[config.mk]
export PLATFORM = ihp-sg13g2
export DESIGN_NAME = mem_bus_arbiter_flat
export DESIGN_NICKNAME = d
export VERILOG_FILES = /design/src/rtl/mem_bus_arbiter_pkg.sv /design/src/rtl/mem_bus_arbiter_if.sv /design/src/rtl/mem_bus_wr_track.sv /design/src/rtl/mem_bus_arbiter.sv /design/src/flat_wrapper.sv
export SDC_FILE = /design/constraint.sdc
export NUM_CORES = 1
export LEC_CHECK = 0
export BUFFER_PORTS_ARGS = -buffer_cell sg13g2_buf_1
export CORE_UTILIZATION = 44
export DETAILED_ROUTE_END_ITERATION = 10
export GPL_TIMING_DRIVEN = 0
export PLACE_DENSITY = 0.87
export SETUP_SLACK_MARGIN = 0.3
export SLEW_MARGIN = 0
export SYNTH_ARGS = -nofsm -noshare
export SYNTH_HDL_FRONTEND = slang
export SYNTH_SLANG_ARGS = --single-unit
[constraint.sdc]
create_clock -name clk -period 3.7 [get_ports clk]
set_input_delay 0.37 -clock clk [delete_from_list [all_inputs] [get_ports clk]]
set_output_delay 0.37 -clock clk [all_outputs]
set_load 0.01 [all_outputs]
[src/rtl/mem_bus_arbiter_pkg.sv]
// mem_bus_arbiter_pkg: shared definitions for the memory bus arbiter.
//   - rd_state_e : read-FSM state encoding
//   - owner_e    : which requester owns or last received a read grant
//   - RD_TYPE_*  : read-type encodings used on the request buses
package mem_bus_arbiter_pkg;

    typedef enum logic [2:0] {
        R_IDLE     = 3'd0,
        R_REQ_IF   = 3'd1,
        R_REQ_MEM  = 3'd2,
        R_WAIT_IF  = 3'd3,
        R_WAIT_MEM = 3'd4
    } rd_state_e;

    typedef enum logic {
        OWN_IF  = 1'b0,
        OWN_MEM = 1'b1
    } owner_e;

    localparam logic [2:0] RD_TYPE_LINE = 3'b100;
    localparam logic [2:0] RD_TYPE_WORD = 3'b010;

endpackage

[src/rtl/mem_bus_arbiter_if.sv]
// mem_bus_arbiter_if: every handshake and data signal of the arbiter.
//   IF read side   : if_rd_req/type/addr, if_rd_rdy, if_ret_valid/last
//   MEM read side  : mem_rd_req/type/addr, mem_rd_rdy, mem_ret_valid/last
//   Shared return  : ret_data
//   MEM write side : mem_wr_req/type/addr/wstrb/data, mem_wr_rdy
//   Downstream     : bus_rd_*, bus_ret_*, bus_wr_*, bus_wr_rdy, bus_wr_done
// Modports:
//   master : the arbiter's view (drives requester handshakes and bus_*_req)
//   slave  : the environment's view (requesters plus downstream bridge)
interface mem_bus_arbiter_if #(
    parameter int unsigned LINE_W = 128
);
    logic              if_rd_req;
    logic [2:0]        if_rd_type;
    logic [31:0]       if_rd_addr;
    logic              if_rd_rdy;
    logic              if_ret_valid;
    logic              if_ret_last;

    logic              mem_rd_req;
    logic [2:0]        mem_rd_type;
    logic [31:0]       mem_rd_addr;
    logic              mem_rd_rdy;
    logic              mem_ret_valid;
    logic              mem_ret_last;

    logic [31:0]       ret_data;

    logic              mem_wr_req;
    logic [2:0]        mem_wr_type;
    logic [31:0]       mem_wr_addr;
    logic [3:0]        mem_wr_wstrb;
    logic [LINE_W-1:0] mem_wr_data;
    logic              mem_wr_rdy;

    logic              bus_rd_req;
    logic [2:0]        bus_rd_type;
    logic [31:0]       bus_rd_addr;
    logic              bus_rd_rdy;
    logic              bus_ret_valid;
    logic              bus_ret_last;
    logic [31:0]       bus_ret_data;

    logic              bus_wr_req;
    logic [2:0]        bus_wr_type;
    logic [31:0]       bus_wr_addr;
    logic [3:0]        bus_wr_wstrb;
    logic [LINE_W-1:0] bus_wr_data;
    logic              bus_wr_rdy;
    logic              bus_wr_done;

    modport master (
        input  if_rd_req, if_rd_type, if_rd_addr,
        output if_rd_rdy, if_ret_valid, if_ret_last,
        input  mem_rd_req, mem_rd_type, mem_rd_addr,
        output mem_rd_rdy, mem_ret_valid, mem_ret_last,
        output ret_data,
        input  mem_wr_req, mem_wr_type, mem_wr_addr, mem_wr_wstrb, mem_wr_data,
        output mem_wr_rdy,
        output bus_rd_req, bus_rd_type, bus_rd_addr,
        input  bus_rd_rdy, bus_ret_valid, bus_ret_last, bus_ret_data,
        output bus_wr_req, bus_wr_type, bus_wr_addr, bus_wr_wstrb, bus_wr_data,
        input  bus_wr_rdy, bus_wr_done
    );

    modport slave (
        output if_rd_req, if_rd_type, if_rd_addr,
        input  if_rd_rdy, if_ret_valid, if_ret_last,
        output mem_rd_req, mem_rd_type, mem_rd_addr,
        input  mem_rd_rdy, mem_ret_valid, mem_ret_last,
        input  ret_data,
        output mem_wr_req, mem_wr_type, mem_wr_addr, mem_wr_wstrb, mem_wr_data,
        input  mem_wr_rdy,
        input  bus_rd_req, bus_rd_type, bus_rd_addr,
        output bus_rd_rdy, bus_ret_valid, bus_ret_last, bus_ret_data,
        input  bus_wr_req, bus_wr_type, bus_wr_addr, bus_wr_wstrb, bus_wr_data,
        output bus_wr_rdy, bus_wr_done
    );

endinterface

[src/rtl/mem_bus_wr_track.sv]
// mem_bus_wr_track: tracks the single outstanding downstream write and
// detects a read that targets the same cache line (read-after-write hazard).
// Ports:
//   clk, resetn  : clock, synchronous active-low reset
//   wr_accept    : a write is accepted downstream this cycle
//   wr_done      : downstream write response pulse
//   wr_line_in   : line address of the write being accepted
//   rd_line      : line address of the MEM read being arbitrated
//   wr_pend      : a write is outstanding
//   wr_line      : line address of the outstanding write
//   wr_free      : a new write may be presented this cycle
//   raw_hit      : rd_line matches the outstanding write's line
module mem_bus_wr_track #(
    parameter int unsigned LINE_BITS = 28
) (
    input  logic                 clk,
    input  logic                 resetn,
    input  logic                 wr_accept,
    input  logic                 wr_done,
    input  logic [LINE_BITS-1:0] wr_line_in,
    input  logic [LINE_BITS-1:0] rd_line,
    output logic                 wr_pend,
    output logic [LINE_BITS-1:0] wr_line,
    output logic                 wr_free,
    output logic                 raw_hit
);

    logic                 wr_pend_q, wr_pend_d;
    logic [LINE_BITS-1:0] wr_line_q, wr_line_d;

    always_comb begin
        wr_pend_d = wr_pend_q;
        wr_line_d = wr_line_q;
        // A new accept wins over a same-cycle done: the slot is reused at once.
        if (wr_accept) begin
            wr_pend_d = 1'b1;
            wr_line_d = wr_line_in;
        end else if (wr_done) begin
            wr_pend_d = 1'b0;
        end
    end

    always_ff @(posedge clk) begin
        if (!resetn) begin
            wr_pend_q <= 1'b0;
            wr_line_q <= '0;
        end else begin
            wr_pend_q <= wr_pend_d;
            wr_line_q <= wr_line_d;
        end
    end

    assign wr_pend = wr_pend_q;
    assign wr_line = wr_line_q;
    // The slot frees in the cycle the response arrives so the next write can overlap it.
    assign wr_free = !wr_pend_q || wr_done;
    // Uses the registered pending flag, so a read matching a write that completes
    // this cycle is still held for one more cycle.
    assign raw_hit = wr_pend_q && (rd_line == wr_line_q);

endmodule

[src/rtl/mem_bus_arbiter.sv]
// mem_bus_arbiter: shares one downstream cache-line bus between the IF and
// MEM requesters. Reads are serialised (one outstanding), MEM writes pass
// straight through with one outstanding write tracked, and a MEM read that
// hits the line of the in-flight write is held until that write completes.
// Ports:
//   clk     : clock
//   resetn  : synchronous active-low reset
//   bus     : mem_bus_arbiter_if.master carrying all request/return/bus signals
// Parameters:
//   LINE_W  : write-line data width
//   TAG_LSB : lowest address bit of the line-address compare
// Build option:
//   ARB_RR_EN : when defined, round-robin between eligible IF and MEM reads;
//               otherwise MEM has fixed priority.
module mem_bus_arbiter
    import mem_bus_arbiter_pkg::*;
#(
    parameter int unsigned LINE_W  = 128,
    parameter int unsigned TAG_LSB = 4
) (
    input  logic              clk,
    input  logic              resetn,
    mem_bus_arbiter_if.master bus
);

    localparam int unsigned LineBits = 32 - TAG_LSB;

    rd_state_e   state_q, state_d;
    logic [2:0]  rd_type_q, rd_type_d;
    logic [31:0] rd_addr_q, rd_addr_d;

`ifdef ARB_RR_EN
    owner_e      last_grant_q, last_grant_d;
`endif

    logic                wr_go;
    logic                wr_accept;
    logic                wr_pend;
    logic                wr_free;
    logic                raw_hit;
    logic [LineBits-1:0] wr_line;
    logic [LINE_W-1:0]   wr_data;

    logic mem_ok;
    logic if_ok;
    logic pick_mem;
    logic pick_if;

    // ------------------------------------------------------------------
    // Write path
    // ------------------------------------------------------------------
    mem_bus_wr_track #(
        .LINE_BITS (LineBits)
    ) u_wr_track (
        .clk        (clk),
        .resetn     (resetn),
        .wr_accept  (wr_accept),
        .wr_done    (bus.bus_wr_done),
        .wr_line_in (bus.mem_wr_addr[31:TAG_LSB]),
        .rd_line    (bus.mem_rd_addr[31:TAG_LSB]),
        .wr_pend    (wr_pend),
        .wr_line    (wr_line),
        .wr_free    (wr_free),
        .raw_hit    (raw_hit)
    );

    assign wr_go     = bus.mem_wr_req && wr_free;
    assign wr_accept = wr_go && bus.bus_wr_rdy;
    assign wr_data   = wr_go ? bus.mem_wr_data : '0;

    always_comb begin
        bus.bus_wr_req   = wr_go;
        bus.bus_wr_type  = wr_go ? bus.mem_wr_type  : 3'b000;
        bus.bus_wr_addr  = wr_go ? bus.mem_wr_addr  : 32'h0;
        bus.bus_wr_wstrb = wr_go ? bus.mem_wr_wstrb : 4'h0;
        bus.bus_wr_data  = wr_data;
        bus.mem_wr_rdy   = wr_accept;
    end

    // ------------------------------------------------------------------
    // Read grant
    // ------------------------------------------------------------------
    assign mem_ok = bus.mem_rd_req && !raw_hit;
    assign if_ok  = bus.if_rd_req;

`ifdef ARB_RR_EN
    // On a tie the requester that did not receive the previous grant wins.
    assign pick_mem = mem_ok && (!if_ok || (last_grant_q == OWN_IF));
`else
    assign pick_mem = mem_ok;
`endif
    assign pick_if  = if_ok && !pick_mem;

    // ------------------------------------------------------------------
    // Read FSM
    // ------------------------------------------------------------------
    always_comb begin
        state_d   = state_q;
        rd_type_d = rd_type_q;
        rd_addr_d = rd_addr_q;
`ifdef ARB_RR_EN
        last_grant_d = last_grant_q;
`endif
        unique case (state_q)
            R_IDLE: begin
                if (pick_mem) begin
                    state_d   = R_REQ_MEM;
                    rd_type_d = bus.mem_rd_type;
                    rd_addr_d = bus.mem_rd_addr;
`ifdef ARB_RR_EN
                    last_grant_d = OWN_MEM;
`endif
                end else if (pick_if) begin
                    state_d   = R_REQ_IF;
                    rd_type_d = bus.if_rd_type;
                    rd_addr_d = bus.if_rd_addr;
`ifdef ARB_RR_EN
                    last_grant_d = OWN_IF;
`endif
                end
            end
            R_REQ_IF: begin
                if (bus.bus_rd_rdy) state_d = R_WAIT_IF;
            end
            R_REQ_MEM: begin
                if (bus.bus_rd_rdy) state_d = R_WAIT_MEM;
            end
            R_WAIT_IF, R_WAIT_MEM: begin
                if (bus.bus_ret_valid && bus.bus_ret_last) state_d = R_IDLE;
            end
            default: state_d = R_IDLE;
        endcase
    end

    always_ff @(posedge clk) begin
        if (!resetn) begin
            state_q   <= R_IDLE;
            rd_type_q <= 3'b000;
            rd_addr_q <= 32'h0;
`ifdef ARB_RR_EN
            last_grant_q <= OWN_IF;
`endif
        end else begin
            state_q   <= state_d;
            rd_type_q <= rd_type_d;
            rd_addr_q <= rd_addr_d;
`ifdef ARB_RR_EN
            last_grant_q <= last_grant_d;
`endif
        end
    end

    // ------------------------------------------------------------------
    // Read outputs: request fields come from flops; returns are passed
    // through combinationally and steered to the owner only.
    // ------------------------------------------------------------------
    always_comb begin
        bus.bus_rd_req    = (state_q == R_REQ_IF) || (state_q == R_REQ_MEM);
        bus.bus_rd_type   = rd_type_q;
        bus.bus_rd_addr   = rd_addr_q;
        bus.if_rd_rdy     = (state_q == R_REQ_IF)  && bus.bus_rd_rdy;
        bus.mem_rd_rdy    = (state_q == R_REQ_MEM) && bus.bus_rd_rdy;
        bus.if_ret_valid  = (state_q == R_WAIT_IF)  && bus.bus_ret_valid;
        bus.if_ret_last   = (state_q == R_WAIT_IF)  && bus.bus_ret_valid && bus.bus_ret_last;
        bus.mem_ret_valid = (state_q == R_WAIT_MEM) && bus.bus_ret_valid;
        bus.mem_ret_last  = (state_q == R_WAIT_MEM) && bus.bus_ret_valid && bus.bus_ret_last;
        bus.ret_data      = ((state_q == R_WAIT_IF) || (state_q == R_WAIT_MEM)) ?
                            bus.bus_ret_data : 32'h0;
    end

    // ------------------------------------------------------------------
    // Requester protocol: a request must stay up until it is accepted.
    // ------------------------------------------------------------------
    a_if_rd_hold : assert property (@(posedge clk) disable iff (!resetn)
        (bus.if_rd_req && !bus.if_rd_rdy) |=> bus.if_rd_req);
    a_mem_rd_hold : assert property (@(posedge clk) disable iff (!resetn)
        (bus.mem_rd_req && !bus.mem_rd_rdy) |=> bus.mem_rd_req);
    a_mem_wr_hold : assert property (@(posedge clk) disable iff (!resetn)
        (bus.mem_wr_req && !bus.mem_wr_rdy) |=> bus.mem_wr_req);

endmodule

[src/flat_wrapper.sv]
// flat-port wrapper written by rule: the top's interface ports become plain ports
module mem_bus_arbiter_flat import mem_bus_arbiter_pkg::*;
#(
    parameter int unsigned LINE_W  = 128,
    parameter int unsigned TAG_LSB = 4
)
  (clk, resetn, bus_if_rd_req, bus_if_rd_type, bus_if_rd_addr, bus_if_rd_rdy, bus_if_ret_valid, bus_if_ret_last, bus_mem_rd_req, bus_mem_rd_type, bus_mem_rd_addr, bus_mem_rd_rdy, bus_mem_ret_valid, bus_mem_ret_last, bus_ret_data, bus_mem_wr_req, bus_mem_wr_type, bus_mem_wr_addr, bus_mem_wr_wstrb, bus_mem_wr_data, bus_mem_wr_rdy, bus_bus_rd_req, bus_bus_rd_type, bus_bus_rd_addr, bus_bus_rd_rdy, bus_bus_ret_valid, bus_bus_ret_last, bus_bus_ret_data, bus_bus_wr_req, bus_bus_wr_type, bus_bus_wr_addr, bus_bus_wr_wstrb, bus_bus_wr_data, bus_bus_wr_rdy, bus_bus_wr_done);
  mem_bus_arbiter_if #(.LINE_W(LINE_W)) bus_i ();
  input  logic clk;
  input  logic resetn;
  input wire logic [$bits(bus_i.if_rd_req)-1:0] bus_if_rd_req;
  input wire logic [$bits(bus_i.if_rd_type)-1:0] bus_if_rd_type;
  input wire logic [$bits(bus_i.if_rd_addr)-1:0] bus_if_rd_addr;
  output wire logic [$bits(bus_i.if_rd_rdy)-1:0] bus_if_rd_rdy;
  output wire logic [$bits(bus_i.if_ret_valid)-1:0] bus_if_ret_valid;
  output wire logic [$bits(bus_i.if_ret_last)-1:0] bus_if_ret_last;
  input wire logic [$bits(bus_i.mem_rd_req)-1:0] bus_mem_rd_req;
  input wire logic [$bits(bus_i.mem_rd_type)-1:0] bus_mem_rd_type;
  input wire logic [$bits(bus_i.mem_rd_addr)-1:0] bus_mem_rd_addr;
  output wire logic [$bits(bus_i.mem_rd_rdy)-1:0] bus_mem_rd_rdy;
  output wire logic [$bits(bus_i.mem_ret_valid)-1:0] bus_mem_ret_valid;
  output wire logic [$bits(bus_i.mem_ret_last)-1:0] bus_mem_ret_last;
  output wire logic [$bits(bus_i.ret_data)-1:0] bus_ret_data;
  input wire logic [$bits(bus_i.mem_wr_req)-1:0] bus_mem_wr_req;
  input wire logic [$bits(bus_i.mem_wr_type)-1:0] bus_mem_wr_type;
  input wire logic [$bits(bus_i.mem_wr_addr)-1:0] bus_mem_wr_addr;
  input wire logic [$bits(bus_i.mem_wr_wstrb)-1:0] bus_mem_wr_wstrb;
  input wire logic [$bits(bus_i.mem_wr_data)-1:0] bus_mem_wr_data;
  output wire logic [$bits(bus_i.mem_wr_rdy)-1:0] bus_mem_wr_rdy;
  output wire logic [$bits(bus_i.bus_rd_req)-1:0] bus_bus_rd_req;
  output wire logic [$bits(bus_i.bus_rd_type)-1:0] bus_bus_rd_type;
  output wire logic [$bits(bus_i.bus_rd_addr)-1:0] bus_bus_rd_addr;
  input wire logic [$bits(bus_i.bus_rd_rdy)-1:0] bus_bus_rd_rdy;
  input wire logic [$bits(bus_i.bus_ret_valid)-1:0] bus_bus_ret_valid;
  input wire logic [$bits(bus_i.bus_ret_last)-1:0] bus_bus_ret_last;
  input wire logic [$bits(bus_i.bus_ret_data)-1:0] bus_bus_ret_data;
  output wire logic [$bits(bus_i.bus_wr_req)-1:0] bus_bus_wr_req;
  output wire logic [$bits(bus_i.bus_wr_type)-1:0] bus_bus_wr_type;
  output wire logic [$bits(bus_i.bus_wr_addr)-1:0] bus_bus_wr_addr;
  output wire logic [$bits(bus_i.bus_wr_wstrb)-1:0] bus_bus_wr_wstrb;
  output wire logic [$bits(bus_i.bus_wr_data)-1:0] bus_bus_wr_data;
  input wire logic [$bits(bus_i.bus_wr_rdy)-1:0] bus_bus_wr_rdy;
  input wire logic [$bits(bus_i.bus_wr_done)-1:0] bus_bus_wr_done;
  assign bus_i.if_rd_req = bus_if_rd_req;
  assign bus_i.if_rd_type = bus_if_rd_type;
  assign bus_i.if_rd_addr = bus_if_rd_addr;
  assign bus_if_rd_rdy = bus_i.if_rd_rdy;
  assign bus_if_ret_valid = bus_i.if_ret_valid;
  assign bus_if_ret_last = bus_i.if_ret_last;
  assign bus_i.mem_rd_req = bus_mem_rd_req;
  assign bus_i.mem_rd_type = bus_mem_rd_type;
  assign bus_i.mem_rd_addr = bus_mem_rd_addr;
  assign bus_mem_rd_rdy = bus_i.mem_rd_rdy;
  assign bus_mem_ret_valid = bus_i.mem_ret_valid;
  assign bus_mem_ret_last = bus_i.mem_ret_last;
  assign bus_ret_data = bus_i.ret_data;
  assign bus_i.mem_wr_req = bus_mem_wr_req;
  assign bus_i.mem_wr_type = bus_mem_wr_type;
  assign bus_i.mem_wr_addr = bus_mem_wr_addr;
  assign bus_i.mem_wr_wstrb = bus_mem_wr_wstrb;
  assign bus_i.mem_wr_data = bus_mem_wr_data;
  assign bus_mem_wr_rdy = bus_i.mem_wr_rdy;
  assign bus_bus_rd_req = bus_i.bus_rd_req;
  assign bus_bus_rd_type = bus_i.bus_rd_type;
  assign bus_bus_rd_addr = bus_i.bus_rd_addr;
  assign bus_i.bus_rd_rdy = bus_bus_rd_rdy;
  assign bus_i.bus_ret_valid = bus_bus_ret_valid;
  assign bus_i.bus_ret_last = bus_bus_ret_last;
  assign bus_i.bus_ret_data = bus_bus_ret_data;
  assign bus_bus_wr_req = bus_i.bus_wr_req;
  assign bus_bus_wr_type = bus_i.bus_wr_type;
  assign bus_bus_wr_addr = bus_i.bus_wr_addr;
  assign bus_bus_wr_wstrb = bus_i.bus_wr_wstrb;
  assign bus_bus_wr_data = bus_i.bus_wr_data;
  assign bus_i.bus_wr_rdy = bus_bus_wr_rdy;
  assign bus_i.bus_wr_done = bus_bus_wr_done;
  mem_bus_arbiter #(.LINE_W(LINE_W), .TAG_LSB(TAG_LSB)) u_core (.clk(clk), .resetn(resetn), .bus(bus_i));
endmodule
==> impl_results.md, run 1 <==
* Power density cells at 181 nW/um^2
* Yosys top cell area share at 35.7%
* Total Routed Length at 38600 um
* Max incr delay on CP at 240 ps
* Reg2Reg Setup Slack at about 1700 ps
* Max frequency at just under 500 MHz
* Synth area leaders: dfrbpq_1, and2_1, a221oi_1, mux2_1, nand2_1
* Cells after synthesis at ~660
* Hold Worst Slack at approximately 250 ps
* ANT nets after route at 0
* Max-fanout violation count at 1
* DP Cell Count at 1290
* Cell-by-cell trace of the critical path: nand2b_1 > and2_1 > buf_2 > buf_1 > buf_1 > buf_1 > buf_1 > and2_1 > buf_1
* Area Overhead vs Synth at 59.0%
* # setup viols final at 0
* Row count at 37
* Worst setup SP type: register
* Max Cap Viol at 0
* Syn_area_per_cell at between 10 and 15 um^2
* Grt ovf at 0
* CP max FO at 8
* FF-to-FF End: u_core.bus.bus_rd_addr[13]$_SDFFE_PN0P_
* # diodes at 0
* PostCTS Resize Cnt at 0
* Mapped Area at 9190 um^2
* Crit path kind: register to primary output
* CTS tree: done
* Worst slack, placed at 1430 ps
* Port buffer count at 519
* Critical Path End Type: primary output
* Largest net degree at the start of global routing at 17
* Clock Latency Late Sink at about 290 ps
* Clk Tree Root Cell: buf_8
* Period utilization at 54.6%
* GRT Util Overall at 15.5%
* Die ar. at approximately 32000 um^2
* Chip width at 180 um
* Crit path DAT at 1650 ps
* Gp weighted congestion at 0.777
* I/O Pins at roughly 520
* Metal3 WL at 17100 um
* Post-CTS Setup Inserts at 0
* CP startpoint: u_core.u_wr_track.wr_pend$_SDFFE_PN0P_
* Area of the multi-input gates at 4780 um^2
* Status: complete, but fails checks
* Dpl cell area at ~14000 um^2
* WL/cell at 29.2 um
* Netlist cell types at 29
* Metal2 WL at 19100 um
* Flip-flop and latch count after synthesis at 67
* Clock transition at path regs at 30 ps
* Final Max Slew Viols at 0
* Post-Route Setup TNS at 0 ps
* Clock buffer depth at 2
* Yosys synthesis warning count at 1
* Hpwl dp at 35100 um
* Worst-Margin Slew at 343 ps
* Rel. slew slack at 86.3%
* Global-route wire length before repair at 53300 um
* H-tree depth at 4
* Max VDD drop at 6490 uV
* # nets final at 1589
* Vias at 6711
* Worst hold-check path type: primary input to register
* Critical R2R Launch: u_core.u_wr_track.wr_line[4]$_SDFFE_PN0P_
* Failing checks: fanout limit
* Drt first-iter violations at 497
* RSZ-0062 raised after global routing: false
* Non-filler instance count after layout at 1321
* PnR Total Power at 2.65 mW
* Vias in the first global route at 6687
* Final Util at 72.6%
* Metal4 WL at 2410 um
* Vias/cell at 5.08
* Seq/Total Area, Yosys at 35.7%
* Final worst slack at 1680 ps
* CP max stage cell: buf_1
* Worst Clk Skew at 4.28 ps
* Placeable Area at 20100 um^2
* Static leakage at 441 nW
* Worst Path Required at roughly 3300 ps
* Yosys top cell by area: dfrbpq_1
* Design area at 14600 um^2
* TritonCTS sink count at 67
* N_taps at 0
* Final Hold Fails at 0
* First-pass DRT Iterations at 7
* Initial antenna violation count at 0
* Cell mode on critical path: buf_1
* Hold Crit Depth at 3
* Worst setup path end: bus_bus_wr_addr[17]
* Most common flop cell mapped by yosys: dfrbpq_1
* CTS Hold Bufs at 0
* CTS buffer count at 17
* # fillers at 994
* Share of cells above drive strength 1 at 3.41%
* Initial core utilization at 45.6%
* Residual DRC at 0
* Tmin final at 2020 ps
* Die Ht at around 180 um
* Sequential Area at 3280 um^2
* R2R depth at 10
## cell families (layout without fill, tap and decap cells)
logic type	after synthesis	after routing	synth area share, %
xor gates and xnor gates	29	29	4.58
other	1	67	0.0790
AOI/OAI and AO/OA	72	72	9.32
muxes	35	35	7.05
and+or+nand+nor	322	322	31.0
buffers and inverters	131	729	12.2
DFF	67	67	35.7
## worst max-delay path: cells and delay by family (launching register included)
| family | cells | cell delay [ps] |
|---|---|---|
| buf+inv | 6 | 860 |
| simple gates | 3 | 310 |
| flops | 1 | 180 |
## where the power goes
| part | switching (mW) | total (mW) | internal, mW |
|---|---|---|---|
| combinational | 0.321 | 0.606 | 0.285 |
| clock | 0.269 | 0.926 | 0.656 |
| sequential | 0.0269 | 1.12 | 1.09 |
## cells in the final DEF (no fill, tap or decap)
| cell | instances |
|---|---|
| a21o_1 | 2 |
| a21oi_1 | 31 |
| a21oi_2 | 1 |
| a221oi_1 | 35 |
| and2_1 | 201 |
| and3_1 | 1 |
| and4_1 | 1 |
| buf_1 | 603 |
| buf_16 | 19 |
| buf_2 | 4 |
| buf_8 | 11 |
| dfrbpq_1 | 67 |
| dlygate4sd2_1 | 3 |
| inv_1 | 88 |
| inv_4 | 1 |
| mux2_1 | 28 |
| mux2_2 | 7 |
| nand2_1 | 60 |
| nand2b_1 | 1 |
| nand3_1 | 4 |
| nand3b_1 | 2 |
| nand4_1 | 6 |
| nor2_1 | 7 |
| nor2b_1 | 35 |
| nor3_1 | 2 |
| nor4_2 | 2 |
| o21ai_1 | 3 |
| tiehi | 67 |
| xnor2_1 | 29 |
## registers in the layout (all words and copies together) (netlist names)
| name | count |
|---|---|
| u_core.bus.bus_rd_type | 3 |
| u_core.u_wr_track.wr_pend | 1 |
| u_core.u_wr_track.wr_line | 28 |
| u_core.state_q | 3 |
| u_core.bus.bus_rd_addr | 32 |
## worst min-delay path by stage
| stage | end | start |
|---|---|---|
| global placement | u_core.bus.bus_rd_addr[15]$_SDFFE_PN0P_ | u_core.bus.bus_rd_addr[15]$_SDFFE_PN0P_ |
| floorplan | u_core.u_wr_track.wr_line[0]$_SDFFE_PN0P_ | u_core.u_wr_track.wr_line[0]$_SDFFE_PN0P_ |
| finish | u_core.u_wr_track.wr_line[23]$_SDFFE_PN0P_ | bus_mem_wr_addr[27] |
| detailed placement | u_core.bus.bus_rd_addr[31]$_SDFFE_PN0P_ | u_core.bus.bus_rd_addr[31]$_SDFFE_PN0P_ |
| CTS | u_core.u_wr_track.wr_line[23]$_SDFFE_PN0P_ | bus_mem_wr_addr[27] |
| global route | u_core.u_wr_track.wr_line[23]$_SDFFE_PN0P_ | bus_mem_wr_addr[27] |
## synthesized netlist by cell type (3+ instances only)
cell type and number:
and2_1 201, inv_1 75, dfrbpq_1 67, nand2_1 60, a221oi_1 35, buf_1 35
nor2b_1 35, a21oi_1 31, xnor2_1 29, mux2_1 28, buf_8 10, mux2_2 7
nor2_1 7, nand4_1 6, buf_2 4, nand3_1 4, buf_16 3, dlygate4sd2_1 3
o21ai_1 3
## metal layers
layer / track usage (%) / vias up / part of all wire [%]
Metal5: 0.0223 / - / 0.036
Metal4: 2.06 / 2 / 6.2
Metal3: 23.6 / 266 / 44
Metal2: 38.1 / 3061 / 49
Metal1: - / 3382 / -
## layout make-up
type,instances,area share [%]
multi-input cells,458,32.7
plain buffers,55,4.83
tie cells,67,3.33
clock buffers,17,5.13
repair buffers,568,28.2
flip-flops and latches,67,22.5
clock inverters,13,0.484
inverters,76,2.87
Note: power is estimated with default switching activity, not from simulation.
==> run 2: changes to the inputs <==
--- a/config.mk
+++ b/config.mk
@@ -5,11 +5,12 @@
 export SDC_FILE = /design/constraint.sdc
 export NUM_CORES = 1
 export LEC_CHECK = 0
+export ABC_AREA = 1
 export BUFFER_PORTS_ARGS = -buffer_cell sg13g2_buf_1
-export CORE_UTILIZATION = 44
+export CORE_UTILIZATION = 41
 export DETAILED_ROUTE_END_ITERATION = 10
 export GPL_TIMING_DRIVEN = 0
-export PLACE_DENSITY = 0.87
+export PLACE_DENSITY = 0.82
 export SETUP_SLACK_MARGIN = 0.3
 export SLEW_MARGIN = 0
 export SYNTH_ARGS = -nofsm -noshare
==> constraint.sdc (replaced) <==
create_clock -name clk -period 1.9 [get_ports clk]
set_input_delay 0.19 -clock clk [delete_from_list [all_inputs] [get_ports clk]]
set_output_delay 0.19 -clock clk [all_outputs]
set_load 0.01 [all_outputs]
==> impl_results.md, run 2 <==
* Status: complete, but fails checks (unchanged)
* Failing checks: fanout limit (unchanged)
* Residual DRC at 0 (unchanged)
* Max Cap Viol at 0 (unchanged)
* Worst setup SP type: register (unchanged)
* Clk Tree Root Cell: buf_8 (unchanged)
* Period utilization at 83.0%
* # setup viols final at 0 (unchanged)
* Yosys synthesis warning count at 1 (unchanged)
* Syn_area_per_cell at 12.2 um^2 (was 14.0 um^2)
* TritonCTS sink count at 67 (unchanged)
* Initial core utilization at 42.6% (was 45.6%)
* Global-route wire length before repair at 54400 um (was 53300 um)
* Top-count cell post-synth: nor2b_1 (was and2_1)
* Power density cells at 438 nW/um^2 (was 181 nW/um^2)
* Die ar. at 33800 um^2 (was 32200 um^2)
* XOR/XNOR Fraction of Synth Area at 2.24% (was 4.58%)
* Final Max Slew Viols at 0 (unchanged)
* Most frequent cells in the layout: buf_1, nor2b_1, o21ai_1, nor2_1, nand2_1 (was buf_1, and2_1, inv_1, dfrbpq_1, tiehi)
* Row count at 38 (was 37)
* Compound-Gate Fraction of Synth Area at 13.5% (was 9.32%)
* Clock transition at path regs at 30 ps (about the same)
* Mapped Area at 9080 um^2 (was 9190 um^2)
* I/O Pins at 522 (unchanged)
* Synth area leaders: dfrbpq_1, nor2b_1, o21ai_1, nor2_1, nand2_1 (was dfrbpq_1, and2_1, a221oi_1, mux2_1, nand2_1)
* Tmin final at 1580 ps
* Post-Route Setup TNS at 0 ps (unchanged)
* CP max FO at 3 (was 8)
* # fillers at 1133 (was 994)
* Netlist cell types at 23 (was 29)
* Initial antenna violation count at 0 (unchanged)
* Port buffer count at 520 (was 519)
* Worst Path Required at 1710 ps (was 3330 ps)
* Simple-gate share of the synthesized area at 36.9% (was 31.0%)
* First-pass DRT Iterations at 5 (was 7)
* Main combinational cell family by area after synthesis: simple AND/OR/NAND/NOR gates (unchanged)
* Hold Crit Depth at 3 (unchanged)
* FF-to-FF End: u_core.bus.bus_rd_addr[29]$_SDFFE_PN0P_ (was u_core.bus.bus_rd_addr[13]$_SDFFE_PN0P_)
* Vias at 6936 (was 6711)
* WL/cell at 27.5 um (was 29.2 um)
* # diodes at 0 (unchanged)
* Yosys top cell area share at 36.2% (was 35.7%)
* Static leakage at 487 nW (was 441 nW)
* Max incr delay on CP at 180 ps (was 240 ps)
* ANT nets after route at 0 (unchanged)
* Post-synthesis mux area share at 0% (was 7.05%)
* Most common library cells after synthesis: nor2b_1, o21ai_1, nor2_1 (was and2_1, inv_1, dfrbpq_1)
* Largest net degree at the start of global routing at 17 (unchanged)
* Area Overhead vs Synth at 64.9% (was 59.0%)
* Rel. slew slack at 90.4% (was 86.3%)
* Grt ovf at 0 (unchanged)
* Flip-flop and latch count after synthesis at 67 (unchanged)
* Worst Clk Skew at 6.16 ps (was 4.28 ps)
* Most common flop cell mapped by yosys: dfrbpq_1 (unchanged)
* H-tree depth at 4 (unchanged)
* Final Util at 70.3% (was 72.6%)
* Worst-Margin Slew at 240 ps (was 343 ps)
* N_taps at 0 (unchanged)
* Crit path DAT at 1390 ps (was 1650 ps)
* Min-delay src: bus_mem_wr_addr[15] (was bus_mem_wr_addr[27])
* WHS Endpoint: u_core.u_wr_track.wr_line[11]$_SDFFE_PN0P_ (was u_core.u_wr_track.wr_line[23]$_SDFFE_PN0P_)
* RSZ-0062 raised after global routing: true (was false)
* Crit path kind: register to primary output (unchanged)
* Clock Latency Late Sink at 290 ps (about the same)
* # nets final at 1686 (was 1589)
* Vias/cell at 4.89 (was 5.08)
* Drt first-iter violations at 406 (was 497)
* Clock buffer depth at 2 (unchanged)
* Critical R2R Launch: u_core.u_wr_track.wr_line[25]$_SDFFE_PN0P_ (was u_core.u_wr_track.wr_line[4]$_SDFFE_PN0P_)
* CTS tree: done (unchanged)
* Final Hold Fails at 0 (unchanged)
* Chip width at 184 um (was 180 um)
* Cells after synthesis at 744 (was 657)
* CTS buffer count at 17 (unchanged)
* R2R depth at 14 (was 10)
* Total Routed Length at 39000 um (was 38600 um)
* Gp weighted congestion at 0.769 (was 0.777)
* Yosys top cell by area: dfrbpq_1 (unchanged)
* Max-fanout violation count at 1 (unchanged)
* Max VDD drop at 13000 uV (was 6490 uV)
* Critical Path End Type: primary output (unchanged)
* Max reg flops at 32 (unchanged)
* Die Ht at 184 um (was 180 um)
* Worst hold-check path type: primary input to register (unchanged)
* Hpwl dp at 34400 um (was 35100 um)
* Cell-by-cell trace of the critical path: inv_1 > nand3_1 > buf_1 > buf_1 > buf_1 > buf_1 > buf_1 > buf_1 > buf_1 > nor2_1 > buf_1 (was nand2b_1 > and2_1 > buf_2 > buf_1 > buf_1 > buf_1 > buf_1 > and2_1 > buf_1)
* CP max stage cell: dfrbpq_1 (was buf_1)
* Leading cell type in the layout, fill and taps excluded: buf_1 (unchanged)
* GRT Util Overall at 14.9% (was 15.5%)
* Placeable Area at 21300 um^2 (was 20100 um^2)
* Reg2Reg Setup Slack at 370 ps (was 1720 ps)
* Max frequency at 634 MHz
* Seq/Total Area, Yosys at 36.2% (was 35.7%)
* Cell mode on critical path: buf_1 (unchanged)
* Vias in the first global route at 6921 (was 6687)
* Share of cells above drive strength 1 at 9.73% (was 3.41%)
## run 2: cell count changes after synthesis, sizes merged, moves of 20 or more
cell	change
nand2	+20
nor2b	+166
mux2	-35
o21ai	+98
a221oi	-35
and2	-201
nor2	+100
## run 2: cells by family after synthesis
logic type / count (synthesis)
flops: 67
xor+xnor: 14
buf+inv: 130
simple gates: 398
compound gates: 134
other cells: 1
## run 2: worst max-delay path by stage
stage / startpoint / to / slack, ps / cells past startpoint
4_1_cts: u_core.u_wr_track.wr_pend$_SDFFE_PN0P_ / bus_mem_wr_rdy / 280 / 13
3_3_place_gp: bus_mem_rd_addr[16] / u_core.bus.bus_rd_addr[11]$_SDFFE_PN0P_ / 510 / 13
5_1_grt: u_core.state_q[2]$_SDFFE_PN0P_ / bus_if_ret_last / 180 / 11
2_1_floorplan: bus_mem_rd_addr[13] / u_core.state_q[2]$_SDFFE_PN0P_ / 790 / 13
6_report: u_core.state_q[2]$_SDFFE_PN0P_ / bus_if_ret_last / 320 / 11
3_5_place_dp: bus_mem_rd_addr[16] / u_core.bus.bus_rd_addr[16]$_SDFFE_PN0P_ / 50 / 16
## run 2: worst max-delay path, delay by kind of cell, from the launching register on
| kind | cells | cell delay (ps) |
|---|---|---|
| and+or+nand+nor | 2 | 220 |
| DFF | 1 | 180 |
| buffers and inverters | 9 | 700 |
## run 2: area by class of cell
| type | count | area, um^2 | share of cell area, % |
|---|---|---|---|
| multi-input combinational | 546 | 4800 | 32.0 |
| clock inverter | 13 | 70.8 | 0.473 |
| inverter | 79 | 483 | 3.22 |
| tie | 67 | 486 | 3.25 |
| clock buffer | 17 | 749 | 5.00 |
| sequential | 67 | 3280 | 21.9 |
| buffer | 51 | 591 | 3.95 |
| timing repair buffer | 578 | 4520 | 30.2 |
## run 2: where the power goes
part / switching [mW] / internal, mW
Combinational: 1.23 / 1.02
Sequential: 0.123 / 2.38
Clock: 0.518 / 1.28
## run 2: what timing repair did
item                       in CTS  in global routing
setup endpoints to repair     129                162
hold buffers                    0                  0
pin swaps                       1                  6
setup buffers                   0                  9
gates resized for setup        39                 61
## run 2: metrics by stage
| stage | instances | hold WS (ps) | cell area (um^2) | total power [mW] | setup WS (ps) |
|---|---|---|---|---|---|
| floorplan | 810 | 270 | 9560 | 3.73 | 792 |
| global route | 1418 | 114 | 15000 | 6.85 | 184 |
| CTS | 1408 | 95.4 | 14600 | 6.44 | 284 |
| global placement | 1330 | 282 | 13300 | 4.47 | 511 |
| detailed placement | 1378 | 287 | 13700 | 4.59 | 51.8 |
| finish | 1418 | 113 | 15000 | 6.55 | 322 |
## run 2: layer usage
layer	vias up	wire length (um)	GRT usage (%)
Metal1	3612	-	-
Metal2	3125	20500	37.7
Metal3	199	16600	22.3
Metal4	0	1870	1.54
Metal5	-	0	0
==> run 3: changes to the inputs <==
==> constraint.sdc (replaced) <==
create_clock -name clk -period 1.5 [get_ports clk]
set_input_delay 0.15 -clock clk [delete_from_list [all_inputs] [get_ports clk]]
set_output_delay 0.15 -clock clk [all_outputs]
set_load 0.01 [all_outputs]
==> impl_results.md, run 3 (synthesis results as in run 2) <==
* Sw Pwr at 3.26 mW (was 1.87 mW)
* Worst Clk Skew at 9.55 ps (was 6.16 ps)
* Cell-by-cell trace of the critical path: inv_2 > nor2_1 > nor2_2 > nand2_1 > nor2_2 > nand2_2 > nor2_2 > nand2_2 > nand2_2 > a21oi_2 > buf_8 > buf_16 > buf_16 > buf_16 > buf_8 > o21ai_1 > nor2_1 (was inv_1 > nand3_1 > buf_1 > buf_1 > buf_1 > buf_1 > buf_1 > buf_1 > buf_1 > nor2_1 > buf_1)
* Crit path kind: register to register (was register to primary output)
* Most frequent cells in the layout: buf_1, buf_2, nor2b_2, o21ai_1, buf_16 (was buf_1, nor2b_1, o21ai_1, nor2_1, nand2_1)
* Residual DRC at 0 (unchanged)
* CTS tree: done (unchanged)
* Clock share of power at 22.3% (was 27.4%)
* H-tree depth at 4 (unchanged)
* Gp weighted congestion at 0.769 (unchanged)
* N_taps at 0 (unchanged)
* Grt ovf at 0 (unchanged)
* First-pass DRT Iterations at 5 (unchanged)
* Buf/Inv on CP at 6 (was 9)
* Die ar. at 33800 um^2 (unchanged)
* Worst hold-check path type: primary input to register (unchanged)
* GRT Util Overall at 17.6% (was 14.9%)
* Hold Worst Slack at 67.8 ps (was 113 ps)
* Tmin final at 1620 ps
* Drt first-iter violations at 919 (was 406)
* Port buffer count at 520 (unchanged)
* Max Cap Viol at 0 (unchanged)
* Switching Fraction at 30.6% (was 28.6%)
* Total Routed Length at 56800 um (was 39000 um)
* Clock buffer depth at 2 (unchanged)
* Hpwl dp at 34400 um (unchanged)
* RSZ-0062 raised after global routing: true (unchanged)
* Design area at 19700 um^2 (was 15000 um^2)
* Die Ht at 184 um (unchanged)
* Post-Route Setup TNS at -1490 ps (was 0 ps)
* Worst Path Required at 1670 ps (was 1710 ps)
* Worst-Margin Slew at 282 ps (was 240 ps)
* Comb power frac at 47.3% (was 34.3%)
* Rel. slew slack at 88.8% (was 90.4%)
* Leading cell type in the layout, fill and taps excluded: buf_1 (unchanged)
* ANT nets after route at 0 (unchanged)
* Clock Latency Late Sink at 300 ps (was 290 ps)
* Failing checks: fanout limit, setup timing (was fanout limit)
* Placeable Area at 21300 um^2 (unchanged)
* # fillers at 489 (was 1133)
* Worst slack, placed at -308 ps (was 51.8 ps)
* Period utilization at 108%
* Dpl cell area at 13700 um^2 (unchanged)
* Final Util at 92.5% (was 70.3%)
* PnR Total Power at 10.6 mW (was 6.55 mW)
* Critical Path End Type: register (was primary output)
* CP max stage cell: dfrbpq_1 (unchanged)
* Initial core utilization at 42.6% (unchanged)
* Area Overhead vs Synth at 117% (was 64.9%)
* Status: complete, but fails checks (unchanged)
* TritonCTS sink count at 67 (unchanged)
* # setup viols final at 35 (was 0)
* CTS Hold Bufs at 0 (unchanged)
* Clk Tree Root Cell: buf_8 (unchanged)
* Max-fanout violation count at 1 (unchanged)
* Non-filler instance count after layout at 1484 (was 1418)
* WL/cell at 38.3 um (was 27.5 um)
* CP delay by family, top: simple AND/OR/NAND/NOR gates (was buffers and inverters)
* CP max FO at 7 (was 3)
* Global-route wire length before repair at 64100 um (was 54400 um)
* DP Cell Count at 1378 (unchanged)
* Vias/cell at 6.11 (was 4.89)
* Initial antenna violation count at 0 (unchanged)
* # nets final at 1752 (was 1686)
* Chip width at 184 um (unchanged)
* Vias in the first global route at 7676 (was 6921)
* Row count at 38 (unchanged)
* Max reg flops at 32 (unchanged)
* Share of cells above drive strength 1 at 39.7% (was 9.73%)
* Max frequency at 617 MHz
* Power density cells at 540 nW/um^2 (was 438 nW/um^2)
* Vias at 9069 (was 6936)
* Final worst slack at -122 ps (was 322 ps)
* Final Max Slew Viols at 0 (unchanged)
* Worst setup SP type: register (unchanged)
* Static leakage at 393 nW (was 487 nW)
* Crit path DAT at 1800 ps (was 1390 ps)
* Final Hold Fails at 0 (unchanged)
* Max VDD drop at 14400 uV (was 13000 uV)
* Sequential share of power at 30.4% (was 38.3%)
* # diodes at 0 (unchanged)
* Largest net degree at the start of global routing at 17 (unchanged)
* Max incr delay on CP at 200 ps (was 180 ps)
* I/O Pins at 522 (unchanged)
* Clock transition at path regs at 30 ps (about the same)
* CTS buffer count at 17 (unchanged)
* Design internal power at 7.37 mW (was 4.68 mW)
==> run 3: cell count changes in the layout (fill, tap and decap cells not counted), moves of 20 or more <==
| cell | before | now |
|---|---|---|
| buf_4 | 23 | 3 |
| nor2b_2 | 2 | 156 |
| buf_8 | 21 | 44 |
| buf_2 | 27 | 205 |
| buf_16 | 16 | 94 |
| buf_1 | 559 | 366 |
| nor2b_1 | 199 | 45 |
==> run 3: path summary, 6_finish.rpt <==
| kind | from | slack [ps] | cells past startpoint | to |
|---|---|---|---|---|
| worst max-delay path | u_core.u_wr_track.wr_line[24]$_SDFFE_PN0P_ | -120 | 17 | u_core.bus.bus_rd_addr[30]$_SDFFE_PN0P_ |
| worst min-delay path | bus_mem_wr_addr[15] | 70 | 3 | u_core.u_wr_track.wr_line[11]$_SDFFE_PN0P_ |
| worst max register to register | u_core.u_wr_track.wr_line[24]$_SDFFE_PN0P_ | -120 | 17 | u_core.bus.bus_rd_addr[30]$_SDFFE_PN0P_ |
| worst min register to register | u_core.u_wr_track.wr_line[13]$_SDFFE_PN0P_ | 310 | 2 | u_core.u_wr_track.wr_line[13]$_SDFFE_PN0P_ |
==> run 3: cell type report <==
type / count / area [um^2] / share of cell area, %
Clock buffer: 17 / 749 / 3.80
Tie cell: 67 / 486 / 2.47
Inverter: 79 / 524 / 2.66
Timing Repair Buffer: 644 / 7440 / 37.8
Sequential cell: 67 / 3290 / 16.7
Clock inverter: 13 / 70.8 / 0.359
Multi-Input combinational cell: 546 / 5460 / 27.7
Buffer: 51 / 1670 / 8.50
==> run 3: worst min-delay path: stages <==
cell and delay, ps:
buf_1 60, o21ai_1 90, a21oi_1 30
==> run 3: power groups by stage <==
stage          combinational, mW  sequential [mW]  clock, mW
6_report                    5.03             3.23       2.37
4_1_cts                     3.79             3.19       2.29
2_1_floorplan               1.49             3.23          0
3_3_place_gp                2.48             3.18          0
3_5_place_dp                2.63             3.19          0
5_1_grt                     5.25             3.25       2.44
==> run 3: layer usage <==
metal	vias up	routed length [um]	global-route usage, %	share of wire (%)
Metal1	3755	-	-	-
Metal2	4385	26500	45.8	47
Metal3	917	21600	24.5	38
Metal4	12	8630	2.84	15
Metal5	-	56	0	0.099
==> run 3: what timing repair did <==
action | in CTS | in global routing
setup buffers | 47 | 28
cloned | 0 | 0
gates resized for setup | 471 | 271
hold endpoints to repair | 0 | 0
pin swaps | 34 | 49
endpoints found under the setup margin | 251 | 265
